<file path="src/rtl/i2c_reg_poller.sv">
// Periodic multi-byte register poller in front of the I2C master handshake.
// Each byte is a pointer write followed by a one-byte read; the assembled sample is strobed out.
module i2c_reg_poller #(
    parameter logic [6:0]  DEV_ADDR = 7'h29,
    parameter logic [7:0]  REG_BASE = 8'h00,
    parameter int unsigned NBYTES   = 2,
    parameter int unsigned POLL_DIV = 20000,
    parameter int unsigned TIMEOUT  = 4096
) (
    input  logic                  clk_200k,
    input  logic                  rst,
    input  logic                  enable,
    output logic                  i2c_req,
    output logic                  i2c_dir,
    output logic [6:0]            i2c_addr,
    output logic [7:0]            i2c_dat_to_slv,
    input  logic                  i2c_done,
    input  logic [7:0]            i2c_dat_from_slv,
    output logic [8*NBYTES-1:0]   sample,
    output logic                  sample_valid,
    output logic                  busy,
    output logic                  err
);

    localparam int unsigned IDXW = (NBYTES > 1) ? $clog2(NBYTES) : 1;
    localparam int unsigned CNTW = (POLL_DIV > 1) ? $clog2(POLL_DIV) : 1;
    localparam int unsigned WDW  = (TIMEOUT > 1) ? $clog2(TIMEOUT) : 1;

    localparam logic [IDXW-1:0] LAST_IDX = IDXW'(NBYTES - 1);
    localparam logic [CNTW-1:0] CNT_MAX  = CNTW'(POLL_DIV - 1);
    localparam logic [WDW-1:0]  WD_MAX   = WDW'(TIMEOUT - 1);

    typedef enum logic [2:0] {
        IDLE,
        WR_REQ,
        WR_CLR,
        RD_REQ,
        RD_CLR,
        EMIT
    } state_t;

    state_t state, state_next;

    logic [CNTW-1:0]     poll_cnt;
    logic                tick;
    logic [WDW-1:0]      wd;
    logic                wd_expired;
    logic                abort;
    logic [IDXW-1:0]     byte_idx, byte_idx_d;
    logic [8*NBYTES-1:0] shadow, shadow_d;

    logic                req_d, dir_d, valid_d, err_d, busy_d;
    logic [6:0]          addr_d;
    logic [7:0]          dat_d;
    logic [8*NBYTES-1:0] sample_d;

    // Poll interval counter; held at zero whenever polling is disabled.
    always_ff @(posedge clk_200k or posedge rst) begin
        if (rst) begin
            poll_cnt <= '0;
        end else if (!enable || tick) begin
            poll_cnt <= '0;
        end else begin
            poll_cnt <= poll_cnt + 1'b1;
        end
    end

    assign tick = (poll_cnt == CNT_MAX);

    always_ff @(posedge clk_200k or posedge rst) begin
        if (rst) begin
            wd <= '0;
        end else if (state_next != state || state == IDLE || state == EMIT) begin
            wd <= '0;
        end else begin
            wd <= wd + 1'b1;
        end
    end

    assign wd_expired = (wd == WD_MAX);

    always_ff @(posedge clk_200k or posedge rst) begin
        if (rst) begin
            state <= IDLE;
        end else begin
            state <= state_next;
        end
    end

    // A completing handshake takes priority over a watchdog expiry in the same cycle.
    always_comb begin
        state_next = state;
        case (state)
            IDLE: begin
                if (tick && enable && !i2c_done) state_next = WR_REQ;
            end
            WR_REQ: begin
                if (i2c_done)        state_next = WR_CLR;
                else if (wd_expired) state_next = IDLE;
            end
            WR_CLR: begin
                if (!i2c_done)       state_next = RD_REQ;
                else if (wd_expired) state_next = IDLE;
            end
            RD_REQ: begin
                if (i2c_done)        state_next = RD_CLR;
                else if (wd_expired) state_next = IDLE;
            end
            RD_CLR: begin
                if (!i2c_done)       state_next = (byte_idx == LAST_IDX) ? EMIT : WR_REQ;
                else if (wd_expired) state_next = IDLE;
            end
            EMIT: begin
                state_next = IDLE;
            end
            default: begin
                state_next = IDLE;
            end
        endcase
    end

    assign abort = (state_next == IDLE) &&
                   (state == WR_REQ || state == WR_CLR || state == RD_REQ || state == RD_CLR);

    // Next values of the registered outputs; dir/addr/pointer only change when a request opens.
    always_comb begin
        byte_idx_d = byte_idx;
        shadow_d   = shadow;
        sample_d   = sample;
        valid_d    = 1'b0;
        err_d      = abort;
        busy_d     = (state_next != IDLE);
        req_d      = (state_next == WR_REQ) || (state_next == RD_REQ);
        dir_d      = i2c_dir;
        addr_d     = i2c_addr;
        dat_d      = i2c_dat_to_slv;

        case (state)
            IDLE: begin
                if (state_next == WR_REQ) begin
                    byte_idx_d = '0;
                    shadow_d   = '0;
                end
            end
            RD_REQ: begin
                if (state_next == RD_CLR) begin
                    shadow_d[(32'(LAST_IDX) - 32'(byte_idx)) * 8 +: 8] = i2c_dat_from_slv;
                end
            end
            RD_CLR: begin
                if (state_next == WR_REQ) byte_idx_d = byte_idx + 1'b1;
            end
            EMIT: begin
                sample_d = shadow;
                valid_d  = 1'b1;
            end
            default: begin
            end
        endcase

        if (abort) shadow_d = '0;

        if (state_next == WR_REQ && state != WR_REQ) begin
            dir_d  = 1'b0;
            addr_d = DEV_ADDR;
            dat_d  = REG_BASE + 8'(byte_idx_d);
        end else if (state_next == RD_REQ && state != RD_REQ) begin
            dir_d  = 1'b1;
            addr_d = DEV_ADDR;
        end
    end

    always_ff @(posedge clk_200k or posedge rst) begin
        if (rst) begin
            byte_idx       <= '0;
            shadow         <= '0;
            i2c_req        <= 1'b0;
            i2c_dir        <= 1'b0;
            i2c_addr       <= '0;
            i2c_dat_to_slv <= '0;
            sample         <= '0;
            sample_valid   <= 1'b0;
            busy           <= 1'b0;
            err            <= 1'b0;
        end else begin
            byte_idx       <= byte_idx_d;
            shadow         <= shadow_d;
            i2c_req        <= req_d;
            i2c_dir        <= dir_d;
            i2c_addr       <= addr_d;
            i2c_dat_to_slv <= dat_d;
            sample         <= sample_d;
            sample_valid   <= valid_d;
            busy           <= busy_d;
            err            <= err_d;
        end
    end

endmodule

</file>
<file path="config.mk">
export PLATFORM = ihp-sg13g2
export DESIGN_NAME = i2c_reg_poller
export DESIGN_NICKNAME = d
export VERILOG_FILES = /design/src/rtl/i2c_reg_poller.sv
export SDC_FILE = /design/constraint.sdc
export NUM_CORES = 1
export LEC_CHECK = 0
export ABC_CLOCK_PERIOD_IN_PS = 2300
export BUFFER_PORTS_ARGS = -buffer_cell sg13g2_buf_2
export CAP_MARGIN = 40
export CORE_MARGIN = 22
export CORE_UTILIZATION = 55
export DETAILED_ROUTE_END_ITERATION = 10
export PLACE_DENSITY_LB_ADDON = 0.05
export SLEW_MARGIN = 20
export SYNTH_ARGS = -nofsm -noshare
export SYNTH_HDL_FRONTEND = slang
export SYNTH_SLANG_ARGS = --single-unit
</file>
<file path="constraint.sdc">
create_clock -name clk_200k -period 2.3 [get_ports clk_200k]
set_clock_uncertainty 0.2 [all_clocks]
set_input_delay 0.345 -clock clk_200k [delete_from_list [all_inputs] [get_ports clk_200k]]
set_output_delay 0.345 -clock clk_200k [all_outputs]
set_load 0.02 [all_outputs]
</file>
==> results of run 1 <==
==> cell families after synthesis <==
logic type      share of synthesized area
flops                               0.591
buf+inv                            0.0510
other cells                       0.00125
mux                                0.0313
simple gates                        0.198
compound gates                     0.0681
xor+xnor                           0.0600
==> cell usage after synthesis <==
library cell | n | area share
a21o_1 | 9 | 0.020
a21oi_1 | 4 | 0.0063
a21oi_2 | 1 | 0.0025
a22oi_1 | 2 | 0.0037
and2_1 | 12 | 0.019
and3_1 | 4 | 0.0088
and4_1 | 1 | 0.0025
and4_2 | 2 | 0.0056
buf_1 | 19 | 0.024
buf_2 | 4 | 0.0063
buf_4 | 2 | 0.0050
dfrbpq_1 | 70 | 0.59
inv_1 | 17 | 0.016
mux2_1 | 10 | 0.031
nand2_1 | 28 | 0.035
nand2b_1 | 2 | 0.0031
nand3_1 | 8 | 0.013
nand3b_1 | 1 | 0.0022
nand4_1 | 10 | 0.019
nor2_1 | 34 | 0.043
nor2_2 | 1 | 0.0019
nor2b_1 | 6 | 0.0094
nor3_1 | 8 | 0.013
nor4_1 | 1 | 0.0019
nor4_2 | 4 | 0.015
o21ai_1 | 23 | 0.036
or2_1 | 3 | 0.0047
or4_1 | 1 | 0.0025
tielo | 1 | 0.0013
xnor2_1 | 11 | 0.028
xor2_1 | 13 | 0.033
==> flip-flops by register name, summed over array words and instances (netlist names) <==
| signal | flops |
|---|---|
| poll_cnt | 15 |
| state | 3 |
| i2c_addr | 1 |
| busy | 1 |
| i2c_dir | 1 |
| wd | 12 |
| i2c_dat_to_slv | 1 |
| byte_idx | 1 |
| sample | 16 |
| i2c_req | 1 |
| err | 1 |
| shadow | 16 |
| sample_valid | 1 |
==> worst paths after layout <==
| check | slack, ns | start | endpoint |
|---|---|---|---|
| max | 0.51 | wd[0] | shadow[10] |
| min | 0.08 | sample[0] | sample[0] |
| max reg2reg | 0.51 | wd[0] | shadow[10] |
| min reg2reg | 0.08 | sample[0] | sample[0] |
| max in group asynchronous | 1.20 | rst | state[1] |
| min in group asynchronous | 0.17 | rst | shadow[9] |
==> layout make-up <==
class	count	area, um^2
flip-flops and latches	70	3430
fillers	479	3290
multi-input cells	199	2070
repair buffers	67	633
clock buffers	17	392
inverters	17	92.5
tie cells	11	79.8
clock inverters	10	54.4
==> power groups by stage <==
stage	clock network [uW]	logic (uW)	registers, uW
CTS	881	560	2160
floorplan	0	324	2200
global placement	0	537	2170
detailed placement	0	547	2170
global route	930	611	2170
finish	863	552	2150
==> worst max-delay path: stages, from the launching register on <==
cell and delay (ns):
dfrbpq_1 0.23, nand4_1 0.32, nor4_2 0.26, nor3_1 0.12, or4_1 0.20, a21o_1 0.20, a21o_1 0.15
==> repair_timing <==
action                                 CTS  global route
endpoints found under the hold margin   10             0
hold buffers                             9             0
resized for setup                        0             0
==> through the flow <==
stage | total power (uW) | cells
CTS | 3600 | 391
floorplan | 2530 | 322
finish | 3570 | 391
global placement | 2700 | 355
detailed placement | 2720 | 355
global route | 3720 | 391
==> per-layer routing <==
layer,track usage,wire length (um),share of wire,up-vias
Metal5,0,0,0,-
Metal4,0,216,0.024,0
Metal3,0.0943,4050,0.45,40
Metal2,0.154,4820,0.53,1014
Metal1,-,-,-,1224
==> results.ini, run 1 <==
[timing]
finalSetupTns_ns = 0
fmax_ghz = 0.559
period_needed_ns = 1.79
fanout_violations = 1
slew_headroom = 0.869
drv_slew = 0
setup_ws_ns = 0.510
hold_violations = 0
timing.hold.ws_ns = 0.0823
rsz0062_at_grt = no
setup_viol_count_final = 0
min_period_over_period = 0.778
worst_pin_slew_ns = 0.328

[detailed_routing]
drt_iter0_markers = 123
ant_nets = 0
routedWlPerCell_um = 23.2
drc = 0
drt-pass1-iter-count = 4
via_count = 2278
vias_per_cell = 5.83
route.final.wire_length_um = 9080

[setup_path]
critPathCaptureType = register
criticalPathCategory = register to register
required_ns = 2.31
worst_setup_path_start_kind = register
crit_path_max_fanout = 8
r2r_cells = 6
cp.arrival_ns = 1.80

[pwr]
power_switching_uw = 745
cellInternalPower_uw = 2820
ir_drop_v = 0.00301
sw_frac_of_total = 0.209
pwr-share-clk = 0.242
seq_power_share = 0.603
p_leak_uw = 0.246
pwr-share-comb = 0.155
power_density_nw_per_um2 = 528

[status]
status = finished with violations
violations = fanout limit

[die]
pin_count = 48
fp.dieH_um = 147
start_util = 0.578
num_tap_cells = 0
core_area_um2 = 10000
chipWidth_um = 147
rows = 26
die-area_um2 = 21500

[layout]
final_nets = 395
post-route-util = 0.672
final_common_cell = dfrbpq_1
stdcell_area_um2 = 6750
final_cell_mix = dfrbpq_1 (70), buf_2 (36), nor2_1 (34), nand2_1 (28), inv_1 (27)
drive_gt1_frac = 0.156
n_antenna_cell = 0
synthToLayoutAreaGrowth_pct = 16.3

[clock_tree]
path_clk_slew_ns = 0.03
cts_tree = built
ctsRootBufferMaster = buf_4
h-tree-depth = 4
clkLatencyLatePin_ns = 0.33
post-cts-setup-buffers = 0
cts_sinks = 70
cts_made_buffers = 17
clock_path_buffers = 2

[yosys]
syn_area_um2 = 5800
syn_avg_cell_area_um2 = 18.6
netlist_instances = 312
ys_ff_latch = 70
ys_seq_area_frac = 0.591
yosysWarnings = 1
ys_types = 31

[min_path]
worst_hold_path.num_cells = 2
hp-class = register to register

[placement]
dpl.hpwl_um = 6850
port_buffers = 36
dpl_worst_slack_ns = 0.488
place.gp.congestion = 0.515
placed_area_um2 = 6160

[grt]
grt_pass1_wl_um = 14300
first_global_vias = 2335
antenna_found_initial = 0
grt-ovfl-total = 0
grt_use_total = 0.0603
grt_max_degree = 17

[run]
cap_violations = 0

Power figures use the tool's default switching activity.
==> inputs of run 2 (changes only) <==
- ABC_CLOCK_PERIOD_IN_PS: 2300 -> 1800
- clock period: 2.3 -> 1.8 ns (I/O delays scaled with it)
==> results.ini, run 2 (synthesized netlist as in run 1, its figures left out) <==
[timing]
min_period_over_period = 0.941
setup_viol_count_final = 0
period_needed_ns = 1.69
hold_violations = 0
drv_slew = 0
rsz0062_at_grt = no
timing.hold.ws_ns = 0.0325
slew_headroom = 0.872
worst_pin_slew_ns = 0.321
fmax_ghz = 0.590
fanout_violations = 1
finalSetupTns_ns = 0

[setup_path]
crit_family = simple AND/OR/NAND/NOR gates
rr_startpoint = wd[0]
critPathCaptureType = register
critPathMaxStageDelay_ns = 0.23
crit_buf_inv = 1
required_ns = 1.82
worst-r2r-setup-slack_ns = 0.11
cp.arrival_ns = 1.71
crit_chain = nand4_1 > buf_2 > nor4_2 > nor3_1 > or4_1 > a21o_2 > a21o_1
crit_start = wd[0]
crit_path_max_fanout = 8
worst_setup_path_start_kind = register
crit_path_top_delay_cell = dfrbpq_1
criticalPathCategory = register to register

[pwr]
ir_drop_v = 0.00586
power_density_nw_per_um2 = 672
p_leak_uw = 0.246

[grt]
antenna_found_initial = 0
first_global_vias = 2412
grt-ovfl-total = 0
grt_max_degree = 17
grt_use_total = 0.0626
grt_pass1_wl_um = 15100

[clock_tree]
cts_made_buffers = 17
h-tree-depth = 4
cts_sinks = 70
clock_path_buffers = 2
clkLatencyLatePin_ns = 0.34
path_clk_slew_ns = 0.03
cts_tree = built
ctsRootBufferMaster = buf_4

[detailed_routing]
drt-pass1-iter-count = 4
via_count = 2321
route.final.wire_length_um = 9270
routedWlPerCell_um = 23.5
ant_nets = 0
drt_iter0_markers = 143
drc = 0
vias_per_cell = 5.89

[placement]
placed_cells = 357
place.gp.congestion = 0.514
port_buffers = 36
dpl.hpwl_um = 6940

[layout]
synthToLayoutAreaGrowth_pct = 17.1
post-route-util = 0.676
top_regs = sample x16, shadow x16, poll_cnt x15
final_nets = 398
n_antenna_cell = 0
n_fill_cell = 470
final_cell_mix = dfrbpq_1 (70), buf_2 (40), nor2_1 (34), nand2_1 (28), inv_1 (26)
final_common_cell = dfrbpq_1
finalNonFillerCells = 394
drive_gt1_frac = 0.170

[die]
core_area_um2 = 10000
num_tap_cells = 0
chipWidth_um = 147
fp.dieH_um = 147
die-area_um2 = 21500
start_util = 0.578
rows = 26
pin_count = 48

[status]
violations = fanout limit
status = finished with violations

[run]
cap_violations = 0

[min_path]
hp-class = input pin to register
worstHoldStart = i2c_done

-- run 2: timing repair --
action	in CTS	in global routing
setup buffers	0	0
setup endpoints to repair	0	3
hold buffers	10	0
endpoints found under the hold margin	22	0
gates resized for setup	0	1
-- run 2: power breakdown --
group,internal (uW),total (uW),switching (uW)
clock,686,1110,420
sequential,2620,2760,134
combinational,301,704,403
total,3610,4570,957
-- run 2: worst paths after layout --
kind | end | depth (start not counted)
worst max-delay path | shadow[11] | 7
max in group asynchronous | poll_cnt[3] | 5
worst min register to register | sample[3] | 2
min in group asynchronous | shadow[6] | 3
worst max register to register | shadow[11] | 7
worst min-delay path | err | 4
-- run 2: layout make-up --
type                            count  area [um^2]  share of cell area
Clock inverter                     10         54.4             0.00801
Clock buffer                       17          392              0.0577
Timing Repair Buffer               70          671              0.0988
Sequential cell                    70         3430               0.505
Multi-Input combinational cell    199         2070               0.305
Inverter                           17         94.3              0.0139
Tie cell                           11         79.8              0.0117
-- run 2: through the flow --
step | cell area [um^2] | power (uW) | setup WS, ns
after floorplan | 5880 | 3220 | 0.267
after global placement | 6180 | 3460 | 0.158
after global routing | 6790 | 4760 | 0.0141
final | 6790 | 4570 | 0.106
after CTS | 6790 | 4600 | 0.0951
after detailed placement | 6180 | 3480 | 0.111
-- run 2: routing by layer --
layer	wire length, um	track usage
Metal2	4990	0.159
Metal5	0	0
Metal3	4130	0.0981
Metal4	153	0.000216
-- run 2: worst reg2reg max path: stages (launching register included) --
cell and delay, ns:
dfrbpq_1 0.23, nand4_1 0.12, buf_2 0.15, nor4_2 0.21, nor3_1 0.12, or4_1 0.21
a21o_2 0.20, a21o_1 0.13
==> inputs of run 3 (changes only) <==
- CELL_PAD_IN_SITES_DETAIL_PLACEMENT: default -> 0
- CELL_PAD_IN_SITES_GLOBAL_PLACEMENT: default -> 1
- CORE_MARGIN: 22 -> 20
- CORE_UTILIZATION: 55 -> 46
==> results.ini, run 3 (synthesized netlist as in run 1, its figures left out) <==
[status]
status = finished with violations
violations = fanout limit

[die]
start_util = 0.473
num_tap_cells = 0
pin_count = 48
chipWidth_um = 152
core_area_um2 = 12300
fp.dieH_um = 152
die-area_um2 = 23200
rows = 29

[timing]
hold_violations = 0
setup_viol_count_final = 0
slew_headroom = 0.880
min_period_over_period = 0.923
drv_slew = 0
finalSetupTns_ns = 0
setup_ws_ns = 0.138
period_needed_ns = 1.66
fanout_violations = 1
worst_pin_slew_ns = 0.300
rsz0062_at_grt = no
fmax_ghz = 0.602

[pwr]
cellInternalPower_uw = 3610
pwr-share-comb = 0.154
sw_frac_of_total = 0.211
ir_drop_v = 0.00905
power_density_nw_per_um2 = 668
seq_power_share = 0.603
p_leak_uw = 0.376
power_switching_uw = 964
pwr-share-clk = 0.243

[layout]
n_fill_cell = 667
post-route-util = 0.558
final_cell_mix = dfrbpq_1 (70), buf_2 (41), nor2_1 (34), nand2_1 (28), buf_1 (28)
synthToLayoutAreaGrowth_pct = 17.9
final_nets = 406
top_regs = sample x16, shadow x16, poll_cnt x15
n_antenna_cell = 0
drive_gt1_frac = 0.167
final_common_cell = dfrbpq_1

[detailed_routing]
drt-pass1-iter-count = 4
route.final.wire_length_um = 9440
wl_metal2_um = 4870
routed-wl-metal3_um = 4480
ant_nets = 0
drc = 0
drt_iter0_markers = 122
vias_per_cell = 5.76
wl_metal4_um = 84
via_count = 2316
routedWlPerCell_um = 23.5

[grt]
first_global_vias = 2462
grt.busiest_layer = Metal2
grt_pass1_wl_um = 15300
antenna_found_initial = 0
grtUsagemetal3 = 0.0998
grtUsagemetal2 = 0.140
use_metal4 = 0
grt_max_degree = 17
grt_use_total = 0.0589
grt-ovfl-total = 0

[min_path]
hp-class = input pin to asynchronous set/reset pin

[setup_path]
crit_chain = nand4_1 > buf_2 > nor4_2 > nand4_1 > and4_2 > a21o_1 > a21o_1
crit_start = wd[0]
crit_buf_inv = 1
critPathCaptureType = register
rr_startpoint = wd[0]
required_ns = 1.82
worst-r2r-setup-slack_ns = 0.14
crit_path_max_fanout = 8
critPathMaxStageDelay_ns = 0.23
cp.arrival_ns = 1.68
worst_setup_path_start_kind = register
crit_family = simple AND/OR/NAND/NOR gates
criticalPathCategory = register to register
crit_path_top_delay_cell = dfrbpq_1

[clock_tree]
clock_path_buffers = 2
cts_hold_buf = 9
cts_made_buffers = 17
post_cts_resized = 0
cts_tree = built
h-tree-depth = 4
ctsRootBufferMaster = buf_4
clkLatencyLatePin_ns = 0.33
post-cts-setup-buffers = 0
path_clk_slew_ns = 0.03
cts_sinks = 70

[placement]
place.gp.congestion = 0.533
dpl_worst_slack_ns = 0.145
dpl.hpwl_um = 7070
port_buffers = 36

[run]
cap_violations = 0

run 3: final cells by class:
type | instances | area, um^2 | share of cell area
clock inverter | 10 | 54.4 | 0.00795
multi-input combinational | 199 | 2070 | 0.303
clock buffer | 17 | 392 | 0.0573
timing repair buffer | 78 | 722 | 0.106
inverter | 17 | 94.3 | 0.0138
sequential | 70 | 3430 | 0.501
tie | 11 | 79.8 | 0.0117
run 3: worst paths after layout:
| path | depth (start not counted) | endpoint |
|---|---|---|
| max | 7 | shadow[10] |
| min | 2 | i2c_req |
| max reg2reg | 7 | shadow[10] |
| min reg2reg | 2 | sample[3] |
| max in group asynchronous | 4 | poll_cnt[8] |
| min in group clk_200k | 4 | err |
run 3: through the flow:
step           hold slack (ns)  power (uW)  area, um^2  instances
2_1_floorplan           0.0662        3220        5880        322
3_3_place_gp            0.0719        3480        6250        366
3_5_place_dp            0.0749        3480        6250        366
4_1_cts                0.00557        4620        6840        402
5_1_grt                0.00604        4790        6840        402
6_report                0.0103        4570        6840        402
run 3: power groups by stage:
| stage | registers, uW | logic (uW) | clock network, uW |
|---|---|---|---|
| final | 2760 | 704 | 1110 |
| after global routing | 2790 | 789 | 1210 |
| after floorplan | 2810 | 415 | 0 |
| after CTS | 2760 | 715 | 1140 |
| after global placement | 2780 | 697 | 0 |
| after detailed placement | 2780 | 697 | 0 |
run 3: metal layers:
metal   share of wire  up-vias
Metal4         0.0089        0
Metal5              0        -
Metal1              -     1246
Metal3           0.47       19
Metal2           0.52     1051
run 3: worst register-to-register path: stages (launching register included):
cell      delay, ns
dfrbpq_1       0.23
nand4_1        0.11
buf_2          0.14
nor4_2         0.23
nand4_1        0.17
and4_2         0.14
a21o_1         0.18
a21o_1         0.14
